**config.mk**
```make
export PLATFORM = ihp-sg13g2
export DESIGN_NAME = shift_scheduler
export DESIGN_NICKNAME = d
export VERILOG_FILES = /design/src/rtl/shift_scheduler_pkg.sv /design/src/rtl/shift_sched_align.sv /design/src/rtl/shift_scheduler.sv
export SDC_FILE = /design/constraint.sdc
export NUM_CORES = 1
export LEC_CHECK = 0
export ABC_AREA = 1
export BUFFER_PORTS_ARGS = -buffer_cell sg13g2_buf_1
export CORE_ASPECT_RATIO = 0.9
export CORE_UTILIZATION = 55
export DETAILED_ROUTE_END_ITERATION = 12
export GPL_TIMING_DRIVEN = 0
export PLACE_DENSITY = 0.75
export SLEW_MARGIN = 20
export SYNTH_ARGS = -nofsm -noshare
export SYNTH_HDL_FRONTEND = slang
export SYNTH_HIERARCHICAL = 1
export SYNTH_SLANG_ARGS = --single-unit
```
**constraint.sdc**
```tcl
create_clock -name clk -period 1.2 [get_ports clk]
set_clock_uncertainty 0.1 [all_clocks]
set_input_delay 0 -clock clk [delete_from_list [all_inputs] [get_ports clk]]
set_output_delay 0 -clock clk [all_outputs]
set_load 0.01 [all_outputs]
```
**src/rtl/shift_scheduler_pkg.sv**
```systemverilog
// Shared constants for the shared-memory switch scheduler slice.
//   PORT_NUB_TOTAL : number of switch ports (slots per frame)
//   DATA_WIDTH     : switch data word width
//   SCHED_*        : 2-bit scheduler FSM state codes
package shift_scheduler_pkg;

  localparam int unsigned PORT_NUB_TOTAL = 8;
  localparam int unsigned DATA_WIDTH     = 32;

  localparam logic [1:0] SCHED_IDLE  = 2'd0;
  localparam logic [1:0] SCHED_RUN   = 2'd1;
  localparam logic [1:0] SCHED_DRAIN = 2'd2;

endpackage

```
**src/rtl/shift_sched_align.sv**
```systemverilog
// Registered rotate pipeline that mirrors the barrel shifter, so the valid mask, slot and
// frame marker leave exactly WIDTH_SEL cycles after they enter, rotated like the data.
// Ports:
//   clk      in   1          clock
//   rst_n    in   1          asynchronous active-low reset
//   in_mask  in   PORT_NUB   issued valid mask (input-port order)
//   in_slot  in   WIDTH_SEL  select issued with in_mask
//   in_sop   in   1          frame start marker issued with in_mask
//   out_mask out  PORT_NUB   mask rotated left by in_slot (output-port order)
//   out_slot out  WIDTH_SEL  in_slot delayed WIDTH_SEL cycles
//   out_sop  out  1          in_sop delayed WIDTH_SEL cycles
module shift_sched_align #(
  parameter int unsigned PORT_NUB  = 8,
  parameter int unsigned WIDTH_SEL = $clog2(PORT_NUB)
) (
  input  logic                 clk,
  input  logic                 rst_n,
  input  logic [PORT_NUB-1:0]  in_mask,
  input  logic [WIDTH_SEL-1:0] in_slot,
  input  logic                 in_sop,
  output logic [PORT_NUB-1:0]  out_mask,
  output logic [WIDTH_SEL-1:0] out_slot,
  output logic                 out_sop
);

  // Stage k rotates left by 2^k when select bit k is set; select travels with the mask.
  for (genvar k = 0; k < WIDTH_SEL; k++) begin : g_stage
    localparam int unsigned Sh = 2 ** k;

    logic [PORT_NUB-1:0]  m_in;
    logic [PORT_NUB-1:0]  m_rot;
    logic [WIDTH_SEL-1:0] s_in;
    logic                 p_in;
    logic [PORT_NUB-1:0]  m_q;
    logic [WIDTH_SEL-1:0] s_q;
    logic                 p_q;

    if (k == 0) begin : g_first
      assign m_in = in_mask;
      assign s_in = in_slot;
      assign p_in = in_sop;
    end else begin : g_next
      assign m_in = g_stage[k-1].m_q;
      assign s_in = g_stage[k-1].s_q;
      assign p_in = g_stage[k-1].p_q;
    end

    assign m_rot = s_in[k] ? {m_in[PORT_NUB-1-Sh:0], m_in[PORT_NUB-1:PORT_NUB-Sh]} : m_in;

    always_ff @(posedge clk or negedge rst_n) begin
      if (!rst_n) begin
        m_q <= '0;
        s_q <= '0;
        p_q <= 1'b0;
      end else begin
        m_q <= m_rot;
        s_q <= s_in;
        p_q <= p_in;
      end
    end
  end

  assign out_mask = g_stage[WIDTH_SEL-1].m_q;
  assign out_slot = g_stage[WIDTH_SEL-1].s_q;
  assign out_sop  = g_stage[WIDTH_SEL-1].p_q;

endmodule

```
**src/rtl/shift_scheduler.sv**
```systemverilog
// Barrel shifter sequencer: issues the rotating select, masks incoming valids while running,
// and produces valid mask / slot / frame markers aligned with the shifter output.
// Stops only on frame boundaries and drains the shifter pipeline before going idle.
// Ports:
//   clk       in   1          switch clock
//   rst_n     in   1          asynchronous active-low reset
//   enable    in   1          1 = run, 0 = stop at the next frame boundary
//   in_vld    in   PORT_NUB   per-input-port valid, same cycle as port_in
//   select    out  WIDTH_SEL  barrel shifter select (current slot)
//   busy      out  1          running or draining
//   frame_sop out  1          slot 0 issued this cycle while running
//   out_vld   out  PORT_NUB   per-output-port valid aligned with port_out
//   out_slot  out  WIDTH_SEL  select that produced the current port_out
//   out_sop   out  1          frame_sop aligned with port_out
module shift_scheduler
  import shift_scheduler_pkg::*;
#(
  parameter int unsigned PORT_NUB  = PORT_NUB_TOTAL,
  parameter int unsigned WIDTH_SEL = $clog2(PORT_NUB)
) (
  input  logic                 clk,
  input  logic                 rst_n,
  input  logic                 enable,
  input  logic [PORT_NUB-1:0]  in_vld,
  output logic [WIDTH_SEL-1:0] select,
  output logic                 busy,
  output logic                 frame_sop,
  output logic [PORT_NUB-1:0]  out_vld,
  output logic [WIDTH_SEL-1:0] out_slot,
  output logic                 out_sop
);

  localparam logic [WIDTH_SEL-1:0] LastSlot = WIDTH_SEL'(PORT_NUB - 1);
  localparam logic [WIDTH_SEL:0]   Lat      = (WIDTH_SEL + 1)'(WIDTH_SEL);
  localparam logic [WIDTH_SEL:0]   CntOne   = (WIDTH_SEL + 1)'(1);

  logic [1:0]           state_q, state_d;
  logic [WIDTH_SEL-1:0] sel_q, sel_d;
  logic [WIDTH_SEL:0]   cnt_q, cnt_d;
  logic                 run;
  logic [PORT_NUB-1:0]  issued_mask;

  always_comb begin
    state_d = state_q;
    sel_d   = sel_q;
    cnt_d   = cnt_q;
    case (state_q)
      SCHED_IDLE: begin
        sel_d = '0;
        if (enable) state_d = SCHED_RUN;
      end
      SCHED_RUN: begin
        // Natural wrap N-1 -> 0 since N is a power of two.
        sel_d = sel_q + 1'b1;
        if ((sel_q == LastSlot) && !enable) begin
          state_d = SCHED_DRAIN;
          cnt_d   = Lat;
        end
      end
      SCHED_DRAIN: begin
        // enable is deliberately ignored until the pipeline is flushed.
        sel_d = '0;
        cnt_d = cnt_q - 1'b1;
        if (cnt_q == CntOne) begin
          state_d = SCHED_IDLE;
          cnt_d   = '0;
        end
      end
      default: begin
        state_d = SCHED_IDLE;
        sel_d   = '0;
        cnt_d   = '0;
      end
    endcase
  end

  always_ff @(posedge clk or negedge rst_n) begin
    if (!rst_n) begin
      state_q <= SCHED_IDLE;
      sel_q   <= '0;
      cnt_q   <= '0;
    end else begin
      state_q <= state_d;
      sel_q   <= sel_d;
      cnt_q   <= cnt_d;
    end
  end

  assign run         = (state_q == SCHED_RUN);
  assign issued_mask = run ? in_vld : '0;
  assign select      = sel_q;
  assign busy        = (state_q != SCHED_IDLE);
  assign frame_sop   = run && (sel_q == '0);

  shift_sched_align #(
    .PORT_NUB  (PORT_NUB),
    .WIDTH_SEL (WIDTH_SEL)
  ) u_align (
    .clk      (clk),
    .rst_n    (rst_n),
    .in_mask  (issued_mask),
    .in_slot  (sel_q),
    .in_sop   (frame_sop),
    .out_mask (out_vld),
    .out_slot (out_slot),
    .out_sop  (out_sop)
  );

endmodule
```
==> results.cfg, run 1 <==
[timing]
drv_fanout = 0
period_share_pct = 87.22
fmax_mhz = 955.5
setup_slack_ps = 153.4
tightest_slew_ps = 303.8
setup-violations-final = 0
min_period_ps = 1047
finalHoldViolations = 0
max_slew_margin_pct = 87.88
timing.setup.tns_ps = 0
drv_slew = 0
grt_setup_unrepaired = no
holdWs_ps = 93.86

[floorplan]
initial_utilization_pct = 59.26
core-area_um2 = 6102
rows = 19
die_y_um = 111.9
die_w_um = 120.5
tapCellCount = 0
ioPinCount = 28
die-area_um2 = 13480

[final_layout]
finalNetCount = 251
diodes = 0
register_area_um2 = 2205
post-route-util_pct = 68.72
drive_gt1_share_pct = 28.22
syn2layout_area_growth_pct = 15.96
nFillCells = 275
multi_input_area_um2 = 1105

[synth]
seq_area_frac_synth_pct = 60.96
ys_warn_count = 4
syn_inst = 181
synth_commonest_cells = 49 x nand2_2, 45 x dfrbpq_1, 34 x nand2_1
yosysMostFrequentCell = nand2_2
synthesis.nets = 192
synth_top_cell_area_share_pct = 60.96
synth_top_cell_by_area = dfrbpq_1
netlist_area_um2 = 3616
synthTopCellsByArea = dfrbpq_1 61%, nand2_2 15%, nand2_1 6.8%
synth_top_flop_cell = dfrbpq_1
yosys_register_bits = 45
syn_avg_cell_area_um2 = 19.98
synth_cell_types = 16

[pwr]
clockPowerShare_pct = 11.1
p_leak_nw = 153.3
cellPowerDensity_nw_per_um2 = 1231
combPwrFrac_pct = 27.3
p_seq_share_pct = 61.6
switching_share_pct = 24.30
power.switching_mw = 1.255
irDropWorstVdd_mv = 12.24
p_int_mw = 3.908

[global_routing]
overflow = 0
antenna_found_initial = 0
grt_pass1_vias = 1307
grt_max_degree = 9
grt_pass1_wl_um = 7207
grt_usage_pct = 4.805

[outcome]
status = complete, no violations

[route]
dr.pass1.iters = 4
vias_per_cell = 5.170
wl_metal3_um = 1788
antenna_left = 0
drt_drc_violations_left = 0
wl_metal2_um = 2410
drt_iter0_drc = 62
vias = 1246
routed_wl_um = 4218
metal4_length_um = 19
wl_per_cell_um = 17.50

[clock_network]
cts_sinks = 45
cts_root_buf = buf_4
cts_max_level = 3
post-cts-setup-buffers = 0
clk_pin_slew_ps = 40
cts_tree = built
cts_buffer_depth = 2
clkLatencyLatePin_ps = 220
cts_made_buffers = 9

[critical_path]
worstPathRequired_ps = 1210
r2r_slack_ps = 150
critical_path.top_delay_family = simple AND/OR/NAND/NOR gates
crit_slowest_cell = dfrbpq_1
end_kind = flip-flop
criticalPathCategory = reg -> reg
cp_max_fo = 6
slowest_delay_ps = 270
startpoint_type = flip-flop
cp.buffers_inverters = 0
cp_cell_sequence = nand2_2, o21ai_1, nand3_1, nand2_1, nand2b_2
crit_arrival_ps = 1050

[place]
gp_congestion = 0.5025
dp_slack_ps = 173.6
dp_hpwl_um = 3247
port_buffers = 27

[min_path]
hold_class = reg -> reg

[job]
max_cap_viol_count = 0
## path summary, 6_finish.rpt
path / start / to / cells past startpoint
min: u_align/g_stage[1].s_q[0] / u_align/out_slot[0] / 0
min in group asynchronous: rst_n / u_align/g_stage[0].m_q[3] / 2
max in group asynchronous: rst_n / u_align/g_stage[0].m_q[1] / 3
min reg2reg: u_align/g_stage[1].s_q[0] / u_align/out_slot[0] / 0
max reg2reg: select[0] / cnt_q[2] / 5
max: select[0] / cnt_q[2] / 5
## sequential cells by signal, indices dropped and copies added (netlist names)
register             count
state_q                  2
cnt_q                    4
u_align/out_sop          1
u_align/g_stage.m_q     16
u_align/out_mask         8
u_align/out_slot         3
u_align/g_stage.s_q      6
select                   3
u_align/g_stage.p_q      2
## area by class of cell
class,instances,share of cell area [%]
clock buffer,9,3.116
sequential,45,52.57
multi-input combinational,119,26.35
timing repair buffer,48,10.26
inverter,14,4.068
buffer,3,3.245
clock inverter,3,0.3894
## worst reg2reg max path, stage delays in order, from the launching register on
cell      delay, ps
dfrbpq_1        270
nand2_2          90
o21ai_1         130
nand3_1         210
nand2_1          90
nand2b_2         50
## kinds of logic (layout without fill, tap and decap cells)
kind of cell    Yosys count  in the layout  synth area share (%)
buf+inv                  17             77                 8.480
compound gates           11             11                 2.760
simple gates            107            107                 27.40
flops                    45             45                 60.96
xor+xnor                  1              1                0.4014
## metrics by stage
stage          area (µm²)  std cells  power (mW)
4_1_cts              4193        241       5.201
3_3_place_gp         3812        208       4.510
3_5_place_dp         3899        220       4.607
5_1_grt              4193        241       5.429
2_1_floorplan        3616        181       4.233
6_report             4193        241       5.163
## metal layers
metal	part of all wire, %	track usage, %
Metal5	0	0
Metal3	42	7.703
Metal2	57	11.98
Metal4	0.45	0
## placed cells by master, fill, tap and decap left out, drive strengths merged
cell type / instances
nand2b: 1
buf: 51
a21oi: 7
dfrbpq: 45
nand3: 4
nor2b: 10
inv: 17
xnor2: 1
nand2: 83
dlygate4sd3: 9
nor2: 9
o21ai: 4
## timing repair
action,in CTS,in global routing
setup endpoints to repair,0,0
gates resized for setup,0,0
hold endpoints to repair,10,0
hold buffers,9,0
## power groups by stage
stage	combinational (mW)	sequential (mW)	clock, mW
6_report	1.41	3.18	0.576
3_5_place_dp	1.40	3.21	0
2_1_floorplan	1.01	3.22	0
5_1_grt	1.56	3.22	0.648
4_1_cts	1.42	3.19	0.596
3_3_place_gp	1.32	3.19	0
(Power assumes the default switching activity.)
==> run 2: changes to the inputs <==
- ABC_AREA: 1 -> default
- BUFFER_PORTS_ARGS: -buffer_cell sg13g2_buf_1 -> default
- DONT_BUFFER_PORTS: default -> 1
- PLACE_DENSITY: 0.75 -> 0.71
- SLEW_MARGIN: 20 -> 5
==> results.cfg, run 2 <==
[timing]
min_period_ps = 1064
grt_setup_unrepaired = no
max_slew_margin_pct = 87.53
finalHoldViolations = 0
setup_slack_ps = 135.9
period_share_pct = 88.67
drv_fanout = 1
holdWs_ps = 95.78
fmax_mhz = 939.8
setup-violations-final = 0
timing.setup.tns_ps = 0
tightest_slew_ps = 312.8
drv_slew = 0

[critical_path]
criticalPathCategory = reg -> reg
worstPathRequired_ps = 1210
startpoint_type = flip-flop
cp_max_fo = 8
crit_arrival_ps = 1070
end_kind = flip-flop

[synth]
synth_top_cell_by_area = dfrbpq_1
synthTopCellsByArea = dfrbpq_1 68%, mux2_1 14%, buf_16 4.2%
netlist_area_um2 = 3222
synth_cell_types = 20
synthesis.nets = 128
seq_area_frac_synth_pct = 68.41
ys_warn_count = 4
syn_avg_cell_area_um2 = 27.54
synth_top_cell_area_share_pct = 68.41
yosysMostFrequentCell = dfrbpq_1
synth_commonest_cells = 45 x dfrbpq_1, 25 x mux2_1, 9 x and2_1
syn_inst = 117
synth_top_flop_cell = dfrbpq_1
yosys_register_bits = 45

[place]
gp_congestion = 0.5409
port_buffers = 0
dp_slack_ps = 64.57

[route]
drt_iter0_drc = 31
drt_drc_violations_left = 0
vias_per_cell = 5.993
vias = 845
dr.pass1.iters = 4
routed_wl_um = 3507
antenna_left = 0
wl_per_cell_um = 24.87

[floorplan]
die-area_um2 = 12450
ioPinCount = 28
rows = 18
tapCellCount = 0
die_w_um = 115.7
initial_utilization_pct = 59.08
die_y_um = 107.6
core-area_um2 = 5454

[global_routing]
grt_pass1_wl_um = 5925
grt_pass1_vias = 908
antenna_found_initial = 0
grt_max_degree = 46
overflow = 0
grt_usage_pct = 4.580

[pwr]
switching_share_pct = 19.06
clockPowerShare_pct = 11.6
p_int_mw = 4.041
p_leak_nw = 142.9
power.switching_uw = 951.6
p_seq_share_pct = 66.9
combPwrFrac_pct = 21.6
irDropWorstVdd_mv = 7.169
cellPowerDensity_nw_per_um2 = 1390

[clock_network]
cts_root_buf = buf_4
cts_max_level = 3
cts_made_buffers = 9
clkLatencyLatePin_ps = 220
cts_tree = built
cts_sinks = 45
post-cts-setup-buffers = 0
cts_buffer_depth = 2
clk_pin_slew_ps = 50

[min_path]
hold_class = reg -> reg

[final_layout]
largest_register_ffs = 16
syn2layout_area_growth_pct = 11.49
post-route-util_pct = 65.87
layout_common_cells = 45 x dfrbpq_1, 25 x mux2_1, 10 x dlygate4sd3_1, 9 x and2_1, 9 x buf_4
drive_gt1_share_pct = 16.31
finalNetCount = 151
diodes = 0
top_register = u_align/g_stage.m_q
layout_commonest_cell = dfrbpq_1

[outcome]
status = complete, but fails checks
violations = fanout limit

[job]
max_cap_viol_count = 0
## run 2: metrics by stage
stage	area [µm²]	power (mW)	instances
global route	3593	5.233	141
finish	3593	4.993	141
detailed placement	3230	4.404	118
floorplan	3222	4.219	117
CTS	3524	5.002	139
global placement	3222	4.352	117
## run 2: cells by family after synthesis
group | synth area share, %
flops | 68.41
simple gates | 9.178
mux | 14.08
buf+inv | 5.574
compound gates | 1.857
xor+xnor | 0.9009
## run 2: final cells by class
type                            instances  area (µm²)
Clock buffer                            9       130.6
Clock inverter                          3       16.33
Sequential cell                        45        2205
Inverter                                3       19.96
Fill cell                             249        1862
Timing Repair Buffer                   12       215.9
Multi-Input combinational cell         65       845.5
Buffer                                  4       159.7
## run 2: what timing repair did
item	4_1_cts	5_1_grt
hold endpoints to repair	59	45
gates resized for setup	0	2
hold buffers	9	2
endpoints found under the setup margin	0	8
## run 2: worst max-delay path: stages (launching register included)
cell      delay (ps)
dfrbpq_1         200
buf_8             80
buf_1            150
nor2b_2          190
and2_1           130
mux2_1           100
## run 2: power groups by stage
| stage | Combinational [mW] | Sequential, mW | Clock (mW) |
|---|---|---|---|
| 2_1_floorplan | 0.930 | 3.29 | 0 |
| 3_3_place_gp | 1.00 | 3.35 | 0 |
| 3_5_place_dp | 1.03 | 3.37 | 0 |
| 4_1_cts | 1.05 | 3.35 | 0.600 |
| 5_1_grt | 1.17 | 3.40 | 0.663 |
| 6_report | 1.08 | 3.34 | 0.577 |
## run 2: final timing paths
path | start | to | slack [ps] | cells after the start
worst max-delay path | state_q[1] | cnt_q[3] | 140 | 5
worst min-delay path | u_align/g_stage[0].s_q[0] | u_align/g_stage[1].s_q[0] | 100 | 0
worst max register to register | state_q[1] | cnt_q[3] | 140 | 5
worst min register to register | u_align/g_stage[0].s_q[0] | u_align/g_stage[1].s_q[0] | 100 | 0
max in group asynchronous | rst_n | u_align/out_slot[0] | 620 | 2
min in group asynchronous | rst_n | u_align/g_stage[0].m_q[4] | 340 | 2
## run 2: routing by layer
layer	wire length [µm]	share of wire (%)	up-vias	track usage, %
Metal5	0	0	-	0
Metal1	-	-	479	-
Metal4	59	1.7	0	0.1221
Metal3	1445	41	13	6.447
Metal2	2002	57	353	12.87
==> run 3: changes to the inputs <==
- ABC_AREA: default -> 1
- HOLD_SLACK_MARGIN: default -> 0.1
- PLACE_DENSITY: 0.71 -> 0.7
==> results.cfg, run 3 (same netlist as run 1, synthesis figures left out) <==
[outcome]
status = complete, but fails checks
violations = fanout limit

[place]
port_buffers = 0
dp_hpwl_um = 2864
gp_congestion = 0.5027
dpl_cell_area_um2 = 3638
dp.cells = 184

[job]
max_cap_viol_count = 0

[global_routing]
grt_util_metal3_pct = 6.568
overflow = 0
use_metal2_pct = 11.95
antenna_found_initial = 0
grtUsagemetal4_pct = 0
grt_usage_pct = 4.476
grt_pass1_wl_um = 6537
top_usage_layer = Metal2
grt_pass1_vias = 1159
grt_max_degree = 46

[clock_network]
cts_made_buffers = 9
cts_sinks = 45
clkLatencyLatePin_ps = 230
cts_max_level = 3
cts_buffer_depth = 2
post_cts_resize_count = 0
clk_pin_slew_ps = 40
cts_root_buf = buf_4
cts_hold_buf = 13
post-cts-setup-buffers = 0
cts_tree = built

[pwr]
cellPowerDensity_nw_per_um2 = 1261
irDropWorstVdd_mv = 11.46
p_leak_nw = 161.1

[critical_path]
end_kind = flip-flop
cp_max_fo = 8
criticalPathCategory = reg -> reg
crit_arrival_ps = 1100
critical_path.top_delay_family = buffers and inverters
worstPathRequired_ps = 1210
crit_slowest_cell = dfrbpq_1
slowest_delay_ps = 320
cp_cell_sequence = buf_16, buf_1, nand2_1, nand2_2
startpoint_type = flip-flop
cp.buffers_inverters = 2

[timing]
max_slew_margin_pct = 87.83
drv_slew = 0
tightest_slew_ps = 305.2
finalHoldViolations = 0
grt_setup_unrepaired = no
fmax_mhz = 911.4
timing.setup.tns_ps = 0
setup-violations-final = 0
period_share_pct = 91.44
min_period_ps = 1097
drv_fanout = 1

[floorplan]
initial_utilization_pct = 59.26
rows = 19
tapCellCount = 0
die_y_um = 111.9
core-area_um2 = 6102
die_w_um = 120.5
ioPinCount = 28
die-area_um2 = 13480

[min_path]
hold_class = reg -> reg

[route]
drt_iter0_drc = 33
drt_drc_violations_left = 0
wl_per_cell_um = 18.97
vias_per_cell = 5.344
vias = 1133
dr.pass1.iters = 4
routed_wl_um = 4022
antenna_left = 0

[final_layout]
finalInstanceArea_um2 = 4066
syn2layout_area_growth_pct = 12.44
layout_commonest_cell = nand2_2
diodes = 0
top_register = u_align/g_stage.m_q
drive_gt1_share_pct = 32.55
nFillCells = 274
stdcell_count = 212
finalNetCount = 222
layout_common_cells = 49 x nand2_2, 45 x dfrbpq_1, 34 x nand2_1, 14 x dlygate4sd3_1, 12 x inv_1
largest_register_ffs = 16
run 3: report_power, final:
part / internal, mW / switching, mW
sequential: 2.96 / 0.300
clock: 0.282 / 0.299
combinational: 0.659 / 0.632
total: 3.90 / 1.23
run 3: cell type report:
| type | instances | area [µm²] | area share, % |
|---|---|---|---|
| clock buffers | 9 | 130.6 | 3.213 |
| multi-input cells | 119 | 1105 | 27.18 |
| inverters | 14 | 170.6 | 4.195 |
| repair buffers | 19 | 303.0 | 7.452 |
| flip-flops and latches | 45 | 2205 | 54.22 |
| plain buffers | 3 | 136.1 | 3.347 |
| clock inverters | 3 | 16.33 | 0.4016 |
run 3: per-layer routing:
layer | share of wire (%) | wire length, µm
Metal2 | 57 | 2290
Metal3 | 42 | 1702
Metal4 | 0.72 | 29
Metal5 | 0 | 0
run 3: final timing paths:
kind / endpoint / slack (ps) / startpoint / cells after the start
setup / recovery: u_align/g_stage[0].m_q[5] / 100 / select[0] / 4
hold / removal: u_align/out_sop / 100 / u_align/g_stage[1].p_q / 0
setup reg to reg: u_align/g_stage[0].m_q[5] / 100 / select[0] / 4
hold reg to reg: u_align/out_sop / 100 / u_align/g_stage[1].p_q / 0
max in group asynchronous: u_align/out_mask[5] / 640 / rst_n / 2
min in group asynchronous: select[0] / 330 / rst_n / 2
run 3: metrics by stage:
stage / setup slack [ps] / utilization (%) / hold WS, ps / power (mW)
3_5_place_dp: 114.6 / 59.62 / 12.36 / 4.473
5_1_grt: 5.042 / 66.64 / 104.1 / 5.382
4_1_cts: 95.75 / 65.51 / -226.7 / 5.133
2_1_floorplan: 277.2 / - / -2.992 / 4.233
3_3_place_gp: 147.3 / 59.26 / 15.18 / 4.381
6_report: 102.7 / 66.64 / 97.91 / 5.129
run 3: worst register-to-register path, stage delays in order, from the launching register on:
cell and delay [ps]:
dfrbpq_1 320, buf_16 130, buf_1 250, nand2_1 120
nand2_2 50
